Note: the PDK is modified. The flow below ran on IHP SG13G2 with a modified .lib file, in which the cells' delays, pin capacitances and power were randomly rescaled. The results are therefore not those of the original IHP SG13G2. The other PDK files (.lef, .gds, wire RC) are unchanged.

### config.mk
export PLATFORM = ihp-sg13g2
export DESIGN_NAME = muxer_scheduler
export DESIGN_NICKNAME = d
export VERILOG_FILES = /design/src/rtl/muxer_scheduler.sv
export SDC_FILE = /design/constraint.sdc
export NUM_CORES = 1
export LEC_CHECK = 0
export ABC_AREA = 1
export ABC_CLOCK_PERIOD_IN_PS = 800
export BUFFER_PORTS_ARGS = -buffer_cell sg13g2_buf_2
export CAP_MARGIN = 10
export CORE_AREA = 18 18 118 121
export DETAILED_ROUTE_END_ITERATION = 8
export DIE_AREA = 0 0 136 139
export GPL_ROUTABILITY_DRIVEN = 0
export LIB_FILES = /design/modified/sg13g2_stdcell_typ_1p20V_25C.lib
export PLACE_DENSITY_LB_ADDON = 0.15
export SETUP_SLACK_MARGIN = 0.15
export SYNTH_ARGS = -nofsm -noshare
export SYNTH_HDL_FRONTEND = slang
export SYNTH_SLANG_ARGS = --single-unit
### constraint.sdc
create_clock -name clk -period 0.8 [get_ports clk]
set_input_delay 0.16 -clock clk [delete_from_list [all_inputs] [get_ports clk]]
set_output_delay 0.16 -clock clk [all_outputs]
set_load 0.1 [all_outputs]
### src/rtl/muxer_scheduler.sv
// Time-multiplexed scheduler for a shared 4-bit datapath: drives a select,
// waits DWELL cycles for the result to settle, then captures it.
module muxer_scheduler #(
    parameter int unsigned DWELL = 4
) (
    input  logic       clk,
    input  logic       rst_n,
    input  logic [3:0] mux_in,
    input  logic       auto_en,
    input  logic       req,
    input  logic [1:0] req_sel,
    output logic [1:0] sel,
    output logic       ack,
    output logic [3:0] last_res,
    output logic [3:0] res0,
    output logic [3:0] res1,
    output logic [3:0] res2,
    output logic       sweep_done,
    output logic       busy
);

    localparam int unsigned CNT_W    = 4;
    localparam int unsigned SEL_W    = 2;
    localparam logic [CNT_W-1:0] CNT_LOAD = CNT_W'(DWELL - 1);
    localparam logic [SEL_W-1:0] AIDX_LAST = SEL_W'(2);

    typedef enum logic [1:0] {
        IDLE    = 2'd0,
        SETTLE  = 2'd1,
        CAPTURE = 2'd2
    } state_t;

    state_t           state;
    logic [SEL_W-1:0] aidx;
    logic [CNT_W-1:0] cnt;
    logic             manual;

    // Scheduler FSM; every output is registered alongside the state.
    always_ff @(posedge clk or negedge rst_n) begin
        if (!rst_n) begin
            state      <= IDLE;
            sel        <= '0;
            aidx       <= '0;
            cnt        <= '0;
            manual     <= 1'b0;
            ack        <= 1'b0;
            sweep_done <= 1'b0;
            busy       <= 1'b0;
            last_res   <= '0;
            res0       <= '0;
            res1       <= '0;
            res2       <= '0;
        end else begin
            ack        <= 1'b0;
            sweep_done <= 1'b0;
            unique case (state)
                IDLE: begin
                    if (req) begin
                        sel    <= req_sel;
                        cnt    <= CNT_LOAD;
                        manual <= 1'b1;
                        state  <= SETTLE;
                        busy   <= 1'b1;
                    end else if (auto_en) begin
                        sel    <= aidx;
                        cnt    <= CNT_LOAD;
                        manual <= 1'b0;
                        state  <= SETTLE;
                        busy   <= 1'b1;
                    end
                end
                SETTLE: begin
                    if (cnt == '0) begin
                        state <= CAPTURE;
                    end else begin
                        cnt <= cnt - CNT_W'(1);
                    end
                end
                CAPTURE: begin
                    last_res <= mux_in;
                    case (sel)
                        2'd0:    res0 <= mux_in;
                        2'd1:    res1 <= mux_in;
                        2'd2:    res2 <= mux_in;
                        default: ;
                    endcase
                    // Manual captures leave the sweep position untouched.
                    if (manual) begin
                        ack <= 1'b1;
                    end else begin
                        sweep_done <= (aidx == AIDX_LAST);
                        aidx       <= (aidx == AIDX_LAST) ? '0 : aidx + SEL_W'(1);
                    end
                    state <= IDLE;
                    busy  <= 1'b0;
                end
                default: begin
                    state <= IDLE;
                    busy  <= 1'b0;
                end
            endcase
        end
    end

endmodule

### ihp-sg13g2_excerpts/config.mk
# Some lines of ihp-sg13g2/config.mk
# A value set with ?= is a default, which the design's own settings replace.
export DONT_USE_CELLS += \
sg13g2_lgcp_1 \
sg13g2_sighold \
sg13g2_slgcp_1 \
sg13g2_dfrbp_2
export IO_PLACER_V ?= Metal2
export IO_PLACER_H ?= Metal3
export CORE_MARGIN ?= 17.5
export PLACE_DENSITY ?= 0.65
export MIN_ROUTING_LAYER    ?= Metal2
export MAX_ROUTING_LAYER    ?= Metal5
### ihp-sg13g2_excerpts/tech.lef
# Some lines of ihp-sg13g2/lef/sg13g2_tech.lef
LAYER Metal2
  TYPE ROUTING ;
  DIRECTION VERTICAL ;
  PITCH 0.48 ;
  WIDTH 0.20 ;
END Metal2
LAYER Metal3
  TYPE ROUTING ;
  DIRECTION HORIZONTAL ;
  PITCH 0.42 ;
  WIDTH 0.20 ;
END Metal3
LAYER Metal4
  TYPE ROUTING ;
  DIRECTION VERTICAL ;
  PITCH 0.48 ;
  WIDTH 0.20 ;
END Metal4
LAYER Metal5
  TYPE ROUTING ;
  DIRECTION HORIZONTAL ;
  PITCH 0.42 ;
  WIDTH 0.20 ;
END Metal5
# Some lines of ihp-sg13g2/lef/sg13g2_stdcell.lef
SITE CoreSite
  CLASS CORE ;
  SIZE 0.48 BY 3.78 ;
END CoreSite
### ihp-sg13g2_excerpts/setRC.tcl
# Some lines of ihp-sg13g2/setRC.tcl
# kohm/um and pF/um, for estimates until the routed wires are extracted.
set_layer_rc -layer Metal2 -resistance 2.53519E-03 -capacitance 1.69121E-04
set_layer_rc -layer Metal3 -resistance 1.54329E-03 -capacitance 1.82832E-04
set_layer_rc -layer Metal4 -resistance 6.31424E-04 -capacitance 1.66454E-04
set_layer_rc -layer Metal5 -resistance 6.84051E-04 -capacitance 8.57431E-05
set_wire_rc -signal -resistance 2.07259E-03 -capacitance 1.73072E-04
set_wire_rc -clock -resistance 2.48603E-03 -capacitance 1.44812E-04
### ihp-sg13g2_excerpts/modified/cells.lib
/* Modified .lib (not the original IHP SG13G2 values) */
/* Excerpt of the modified library that the flow read. It holds, for a selection of cell families,
   the type with the most total area after synthesis. It also covers part of the worst setup path
   after synthesis. Delay tables are given for some arcs of that path, cut to the rows and columns
   near its slews and loads. Where several tables fit an arc's edges, the slowest sets its delay;
   tables that set no delay on this path are left out. Further tables are examples, with their first
   few index points only. Other cells, attributes and tables are omitted. */
/* /design/modified/sg13g2_stdcell_typ_1p20V_25C.lib (modified) */
library (sg13g2_stdcell_typ_1p20V_25C) {
  delay_model : table_lookup;
  capacitive_load_unit (1,pf);
  leakage_power_unit : "1pW";
  time_unit : "1ns";
  voltage_unit : "1V";
  input_threshold_pct_fall : 50;
  input_threshold_pct_rise : 50;
  nom_voltage : 1.2;
  output_threshold_pct_fall : 50;
  output_threshold_pct_rise : 50;
  slew_lower_threshold_pct_fall : 20;
  slew_lower_threshold_pct_rise : 20;
  slew_upper_threshold_pct_fall : 80;
  slew_upper_threshold_pct_rise : 80;
  power_lut_template (POWER_7x7ds1) {
    variable_1 : input_transition_time;
    variable_2 : total_output_net_capacitance;
  }
  lu_table_template (TIMING_DELAY_7x7ds1) {
    variable_1 : input_net_transition;
    variable_2 : total_output_net_capacitance;
  }
  power_lut_template (passive_POWER_7x1ds1) {
    variable_1 : input_transition_time;
  }
  cell (sg13g2_a21o_1) {
    area : 12.7008;
    cell_leakage_power : 134.552;
    pin (X) {
      direction : "output";
      function : "((A1*A2)+B1)";
      timing () {
        related_pin : "A1";
        timing_sense : positive_unate;
        timing_type : combinational;
        cell_rise (TIMING_DELAY_7x7ds1) {
          index_1 ("0.0186, 0.0966, 0.174");
          index_2 ("0.001, 0.0234, 0.039");
          values ( \
            "0.0710765, 0.133285, 0.172016", \
            "0.102646, 0.164964, 0.203677", \
            "0.125019, 0.188325, 0.227068" \
          );
        }
      }
    }
    pin (A1) {
      direction : "input";
      capacitance : 0.00214689;
      rise_capacitance : 0.00214088;
      fall_capacitance : 0.0021529;
    }
    pin (A2) {
      direction : "input";
      capacitance : 0.0022178;
      rise_capacitance : 0.0022526;
      fall_capacitance : 0.00218299;
    }
    pin (B1) {
      direction : "input";
      capacitance : 0.00207899;
      rise_capacitance : 0.00212981;
      fall_capacitance : 0.00202817;
    }
  }
  cell (sg13g2_buf_2) {
    area : 9.072;
    pin (X) {
      direction : "output";
      function : "A";
      timing () {
        related_pin : "A";
        timing_sense : positive_unate;
        timing_type : combinational;
        cell_fall (TIMING_DELAY_7x7ds1) {
          index_1 ("0.0186, 0.0966, 0.174");
          index_2 ("0.001, 0.0468, 0.078");
          values ( \
            "0.0561639, 0.112763, 0.14509", \
            "0.0895424, 0.147337, 0.179742", \
            "0.111487, 0.171034, 0.20358" \
          );
        }
      }
    }
    pin (A) {
      direction : "input";
      capacitance : 0.00204302;
      rise_capacitance : 0.00207714;
      fall_capacitance : 0.00200891;
    }
  }
  cell (sg13g2_buf_4) {
    area : 14.5152;
    cell_leakage_power : 438.56;
    pin (X) {
      direction : "output";
      function : "A";
    }
    pin (A) {
      direction : "input";
      capacitance : 0.00288768;
      rise_capacitance : 0.00301018;
      fall_capacitance : 0.00276519;
    }
  }
  cell (sg13g2_dfrbpq_1) {
    area : 48.9888;
    cell_leakage_power : 541.147;
    pin (Q) {
      direction : "output";
      function : "IQ";
      timing () {
        related_pin : "CLK";
        timing_sense : non_unate;
        timing_type : rising_edge;
        cell_rise (TIMING_DELAY_7x7ds1) {
          index_1 ("0.0186, 0.0966");
          index_2 ("0.108, 0.18");
          values ( \
            "0.456284, 0.655461", \
            "0.494267, 0.693571" \
          );
        }
      }
    }
    pin (CLK) {
      direction : "input";
      capacitance : 0.00221574;
      rise_capacitance : 0.00237548;
      fall_capacitance : 0.00202938;
      internal_power () {
        rise_power (passive_POWER_7x1ds1) {
          index_1 ("0.0186, 0.0966");
          values ( \
            "0.0130352, 0.0125794" \
          );
        }
      }
    }
    pin (D) {
      direction : "input";
      capacitance : 0.0011357;
      rise_capacitance : 0.00112762;
      fall_capacitance : 0.00114378;
    }
    pin (RESET_B) {
      direction : "input";
      capacitance : 0.00406933;
      rise_capacitance : 0.00407727;
      fall_capacitance : 0.0040627;
    }
    ff (IQ,IQN) {
      clear : "RESET_B'";
      clocked_on : "CLK";
      next_state : "D";
    }
  }
  cell (sg13g2_inv_1) {
    area : 5.4432;
    cell_leakage_power : 90.7246;
    pin (Y) {
      direction : "output";
      function : "!(A)";
      timing () {
        related_pin : "A";
        timing_sense : negative_unate;
        timing_type : combinational;
        cell_rise (TIMING_DELAY_7x7ds1) {
          index_1 ("0.0186, 0.0966");
          index_2 ("0.001, 0.0234, 0.039");
          values ( \
            "0.013984, 0.0577299, 0.0871332", \
            "0.0270867, 0.0866177, 0.117193" \
          );
        }
      }
    }
    pin (A) {
      direction : "input";
      capacitance : 0.00237998;
      rise_capacitance : 0.00242294;
      fall_capacitance : 0.00233704;
    }
  }
  cell (sg13g2_nand2_1) {
    area : 7.2576;
    cell_leakage_power : 114.556;
    pin (Y) {
      direction : "output";
      function : "!(A*B)";
      timing () {
        related_pin : "A";
        timing_sense : negative_unate;
        timing_type : combinational;
        cell_rise (TIMING_DELAY_7x7ds1) {
          index_1 ("0.0186, 0.0966");
          index_2 ("0.001, 0.0234");
          values ( \
            "0.0188559, 0.072094", \
            "0.0362756, 0.107496" \
          );
        }
      }
      internal_power () {
        related_pin : "B";
        rise_power (POWER_7x7ds1) {
          index_1 ("0.0186, 0.0966, 0.174");
          index_2 ("0.001, 0.0234");
          values ( \
            "0.00141943, 0.00152679", \
            "0.00130842, 0.00142773", \
            "0.00139308, 0.00138286" \
          );
        }
      }
    }
    pin (A) {
      direction : "input";
      capacitance : 0.00187585;
      rise_capacitance : 0.00190297;
      fall_capacitance : 0.00184874;
    }
    pin (B) {
      direction : "input";
      capacitance : 0.00193578;
      rise_capacitance : 0.00201242;
      fall_capacitance : 0.00185913;
    }
  }
  cell (sg13g2_nand4_1) {
    area : 10.8864;
    pin (Y) {
      direction : "output";
      function : "!(A*B*C*D)";
      timing () {
        related_pin : "D";
        timing_sense : negative_unate;
        timing_type : combinational;
        cell_fall (TIMING_DELAY_7x7ds1) {
          index_1 ("0.3294, 0.6408");
          index_2 ("0.001, 0.0234");
          values ( \
            "0.126567, 0.293832", \
            "0.155736, 0.350573" \
          );
        }
      }
    }
    pin (A) {
      direction : "input";
      capacitance : 0.00186617;
      rise_capacitance : 0.00188661;
      fall_capacitance : 0.00184573;
    }
    pin (B) {
      direction : "input";
      capacitance : 0.00195672;
      rise_capacitance : 0.00201954;
      fall_capacitance : 0.0018939;
    }
    pin (C) {
      direction : "input";
      capacitance : 0.0019689;
      rise_capacitance : 0.00203997;
      fall_capacitance : 0.00189782;
    }
    pin (D) {
      direction : "input";
      capacitance : 0.00194957;
      rise_capacitance : 0.00202883;
      fall_capacitance : 0.00187032;
    }
  }
  cell (sg13g2_nor2_2) {
    area : 10.8864;
    cell_leakage_power : 252.109;
    pin (Y) {
      direction : "output";
      function : "!(A+B)";
      timing () {
        related_pin : "A";
        timing_sense : negative_unate;
        timing_type : combinational;
        cell_rise (TIMING_DELAY_7x7ds1) {
          index_1 ("0.0186, 0.0966");
          index_2 ("0.001, 0.0234");
          values ( \
            "0.0386067, 0.104079", \
            "0.0614735, 0.13416" \
          );
        }
      }
    }
    pin (A) {
      direction : "input";
      capacitance : 0.00417839;
      rise_capacitance : 0.00414547;
      fall_capacitance : 0.00421131;
    }
    pin (B) {
      direction : "input";
      capacitance : 0.00403511;
      rise_capacitance : 0.00414081;
      fall_capacitance : 0.00392941;
    }
  }
  cell (sg13g2_o21ai_1) {
    area : 9.072;
    cell_leakage_power : 145.636;
    pin (Y) {
      direction : "output";
      function : "!((A1+A2)*B1)";
      timing () {
        related_pin : "B1";
        timing_sense : negative_unate;
        timing_type : combinational;
        when : "(!A1 * A2)";
        cell_fall (TIMING_DELAY_7x7ds1) {
          index_1 ("0.0186, 0.0966");
          index_2 ("0.001, 0.0234");
          values ( \
            "0.0225941, 0.0928115", \
            "0.0379758, 0.12203" \
          );
        }
      }
      internal_power () {
        related_pin : "B1";
        rise_power (POWER_7x7ds1) {
          index_1 ("0.0186, 0.0966, 0.174");
          index_2 ("0.001, 0.0234");
          values ( \
            "0.00126008, 0.0016422", \
            "0.00114597, 0.00146658", \
            "0.00125629, 0.00135895" \
          );
        }
      }
    }
    pin (A1) {
      direction : "input";
      capacitance : 0.00276467;
      rise_capacitance : 0.00284063;
      fall_capacitance : 0.00268871;
    }
    pin (A2) {
      direction : "input";
      capacitance : 0.00273929;
      rise_capacitance : 0.00289258;
      fall_capacitance : 0.002586;
    }
    pin (B1) {
      direction : "input";
      capacitance : 0.0026319;
      rise_capacitance : 0.00270569;
      fall_capacitance : 0.0025581;
    }
  }
  cell (sg13g2_or2_1) {
    area : 9.072;
    cell_leakage_power : 140.172;
    pin (X) {
      direction : "output";
      function : "(A+B)";
      timing () {
        related_pin : "A";
        timing_sense : positive_unate;
        timing_type : combinational;
        cell_rise (TIMING_DELAY_7x7ds1) {
          index_1 ("0.0186, 0.0966, 0.174");
          index_2 ("0.001, 0.0234, 0.039");
          values ( \
            "0.0315654, 0.068511, 0.0928334", \
            "0.052377, 0.0896157, 0.113968", \
            "0.0657983, 0.103524, 0.127853" \
          );
        }
      }
    }
    pin (A) {
      direction : "input";
      capacitance : 0.0017775;
      rise_capacitance : 0.0017707;
      fall_capacitance : 0.0017843;
    }
    pin (B) {
      direction : "input";
      capacitance : 0.00165393;
      rise_capacitance : 0.00169125;
      fall_capacitance : 0.00161659;
    }
  }
}
# results with the modified .lib
# == The excerpt's cells in the synthesized netlist ==
# synth_cell_usage
cell_type,n,total_area_um2
dfrbpq_1,30,1469.7
o21ai_1,24,217.7
nand2_1,29,210.5
inv_1,13,70.8
nor2_2,3,32.7
buf_4,2,29.0
nand4_1,2,21.8
a21o_1,1,12.7
buf_2,1,9.1
or2_1,1,9.1
types not in the excerpt (8),24,228.6
all cells,130,2311.5

# == Worst setup path after synthesis, arc by arc ==
# No wires, ideal clock.
# synth_launch
kind,reg2reg
launch_clock_arrival_ns,0.0000
# synth_path_arcs
cell_type,pins,edges,input_slew_ns,load_cap_pF,arc_delay_ns,out_arrival_ns
dfrbpq_1,CLK to Q,rise to rise,0.0000,0.1086,0.4489,0.4489
nand4_1,D to Y,rise to fall,0.4447,0.0020,0.1454,0.5942
buf_2,A to X,fall to fall,0.0768,0.0177,0.1021,0.6963
nand2_1,A to Y,fall to rise,0.0382,0.0027,0.0276,0.7239
o21ai_1,B1 to Y,rise to fall,0.0608,0.0011,0.0314,0.7553
# synth_path_end
arrival_time_ns,0.7553
required_ns,0.6816
setup_slack_ns,-0.0737

# results with the modified .lib
==> run metrics <==
status=finished clean; TAP cells=0; share of cells above drive strength 1=38.0%; HP Class=primary input to register; Total GRT Usage=3.61%; TritonCTS clock tree=done; total power=8470 uW; cell taking the most area after synthesis=dfrbpq_1; hold_buf cts=0; peak supply drop=14.4 mV; DP Wirelength=3.32 mm; final net count=213; share of power burned in registers=45.9%; vias in the first global route=1094; Clock power frac=8.6%; fin cells=208; Synth Register Bits=30; grt total ovfl=0; largest net degree at the start of global routing=9; CTS Buffer Depth=2; first-pass GRT wire length=7.03 mm; Slew headroom=92.9%; critical path startpoint=state[0]; input/output buffers=30; Metal3 Wirelength=2.45 mm; static leakage=0.354 uW; Die X=136 um; CP max FO=4; Internal Power=5570 uW; Least-Margin Pin Slew=0.178 ns; CTS buffer count=9; Cell Area, Synth=0.00231 mm^2; initial drt markers=30; post-synthesis sequential area ratio=63.6%; I/O pin count=31; clk root buf=buf_4; max-fanout violation count=0; Final Hold Vio Count=0; Finished Core Util=36.3%; HP Start=req; area growth from synthesis to layout=59.3%; Inst Count DP=162; vias post-DR=1116; post-route DRC violation count=0; top sig layer=Metal4; Post-Syn Nets=140; crit path DAT=0.76 ns; total routed wirelength=4.92 mm; Crit. End Element=register; die area=0.0189 mm^2; Worst-path clk slew=0.03 ns; H-tree depth=3; Inserted Diodes=0; sw frac=34.2%; WL Metal2=2.42 mm; DR pass1 iterations=4; unrepaired setup endpoints after global routing=true; number of max-cap violations=0; die height=139 um; FP Rows=27; core area=0.0101 mm^2; synth top area cells=dfrbpq_1 64%, o21ai_1 9.4%, nand2_1 9.1%; Yosys top cell area share=63.6%; max frequency=1.47 GHz; Initial Util=22.8%; hold depth=3; Final min period=0.681 ns; setup violators final=0; Critical Path RT=0.88 ns; RR Endpoint=cnt[1]; Reg-to-Reg Start=state[0]; Ys Warns=1; Post-DRT Antenna Nets=0; NetSw=2900 uW; worst reg2reg path depth=7; Via-to-Cell Ratio=5.37; average size of a mapped cell=17.8 um^2; crit start category=register; CTS Sinks=30; Logic pwr share=45.6%; worst clock skew=0.00329 ns; P per Cell Area=2300 mW/mm^2; initial antenna violation count=0; Setup TNS=0 ns; wire per inst=23.6 um; Syn Inst Count=130; R2R Setup Slk=0.12 ns; Final Max Tran Viols=0; post-synth cell types=18; Final Cycle Share=85.1%; Hold Path End=manual; latest clock arrival within the worst-skew pair=0.19 ns; critical setup path kind=register to register; Metal4 routed WL=53 um
[registers in the layout (all words and copies together), names as in the netlist]
signal / flops
res2: 4
ack: 1
sweep_done: 1
manual: 1
sel: 2
busy: 1
state: 2
last_res: 4
aidx: 2
cnt: 4
res0: 4
res1: 4
[per-layer routing]
metal   vias to the layer above  GRT usage [%]
Metal3                       16           6.73
Metal1                      600              -
Metal4                        0         0.0725
Metal2                      500           7.69
Metal5                        -              0
[power groups by stage]
stage               clock network (uW)  logic [uW]  registers, uW
finish                             726        3860           3880
detailed placement                   0        2560           3730
global route                       827        4080           3940
floorplan                            0         549           5220
CTS                                745        3570           3870
global placement                     0        2560           3710
[cell usage in the layout, fill, tap and decap left out, types with 3 or more instances in the layout]
master and count:
nand2_1 27, buf_8 5, buf_16 16, nand2_2 10, dfrbpq_1 9, inv_2 3, buf_1 37, nand3_1 7
nor2_2 3, inv_1 14, o21ai_1 24, buf_2 12, buf_4 9, dfrbpq_2 21, nor2_1 3
[through the flow]
stage	hold slack, ns	worst slack [ns]	cell area (um^2)
after global routing	0.117	0.0878	3680
after global placement	0.254	0.164	2610
final	0.127	0.119	3680
after floorplan	0.239	0.104	2340
after detailed placement	0.258	0.127	2610
after CTS	0.124	0.110	3450
[critical path: stages (launching register included)]
cell,delay [ns]
dfrbpq_1,0.19
inv_2,0.03
buf_2,0.06
nor2_2,0.08
buf_1,0.08
nand3b_1,0.06
nand2_1,0.04
nand2_2,0.03
[kinds of logic (layout without fill, tap and decap cells)]
family | Yosys count | after routing | share of synthesized area, %
buffers and inverters | 18 | 96 | 5.34
flip-flops | 30 | 30 | 63.6
AO/OA/AOI/OAI | 26 | 26 | 10.4
AND/OR/NAND/NOR | 56 | 56 | 20.7
[worst max-delay path by stage]
stage and end:
6_report cnt[1], 3_3_place_gp res1[1], 4_1_cts sel[1], 3_5_place_dp res2[2], 5_1_grt cnt[1], 2_1_floorplan res2[0]
[repair_timing]
item / in CTS / in global routing
setup buffers: 12 / 18
setup endpoints to repair: 29 / 35
pin swaps: 1 / 8
gates resized for setup: 59 / 8
[cells in the mapped netlist]
| library cell | number |
|---|---|
| a21oi_1 | 1 |
| nor2b_1 | 1 |
| inv_2 | 2 |
| or2_1 | 1 |
| buf_4 | 2 |
| nor2_1 | 3 |
| nor2_2 | 3 |
| nand3b_1 | 1 |
| a21o_1 | 1 |
| dfrbpq_1 | 30 |
| nand3_1 | 7 |
| nand2_2 | 8 |
| nand2_1 | 29 |
| nor4_1 | 1 |
| o21ai_1 | 24 |
| inv_1 | 13 |
| nand4_1 | 2 |
| buf_2 | 1 |
[cell type report]
type                            count  area (um^2)
Clock buffer                       14          167
Clock inverter                      2         10.9
Fill cell                         648         6460
Inverter                           15         87.1
Multi-Input combinational cell     82          726
Sequential cell                    30         1510
Timing Repair Buffer               65         1180
No activity file was read; power rests on OpenSTA's default activity.
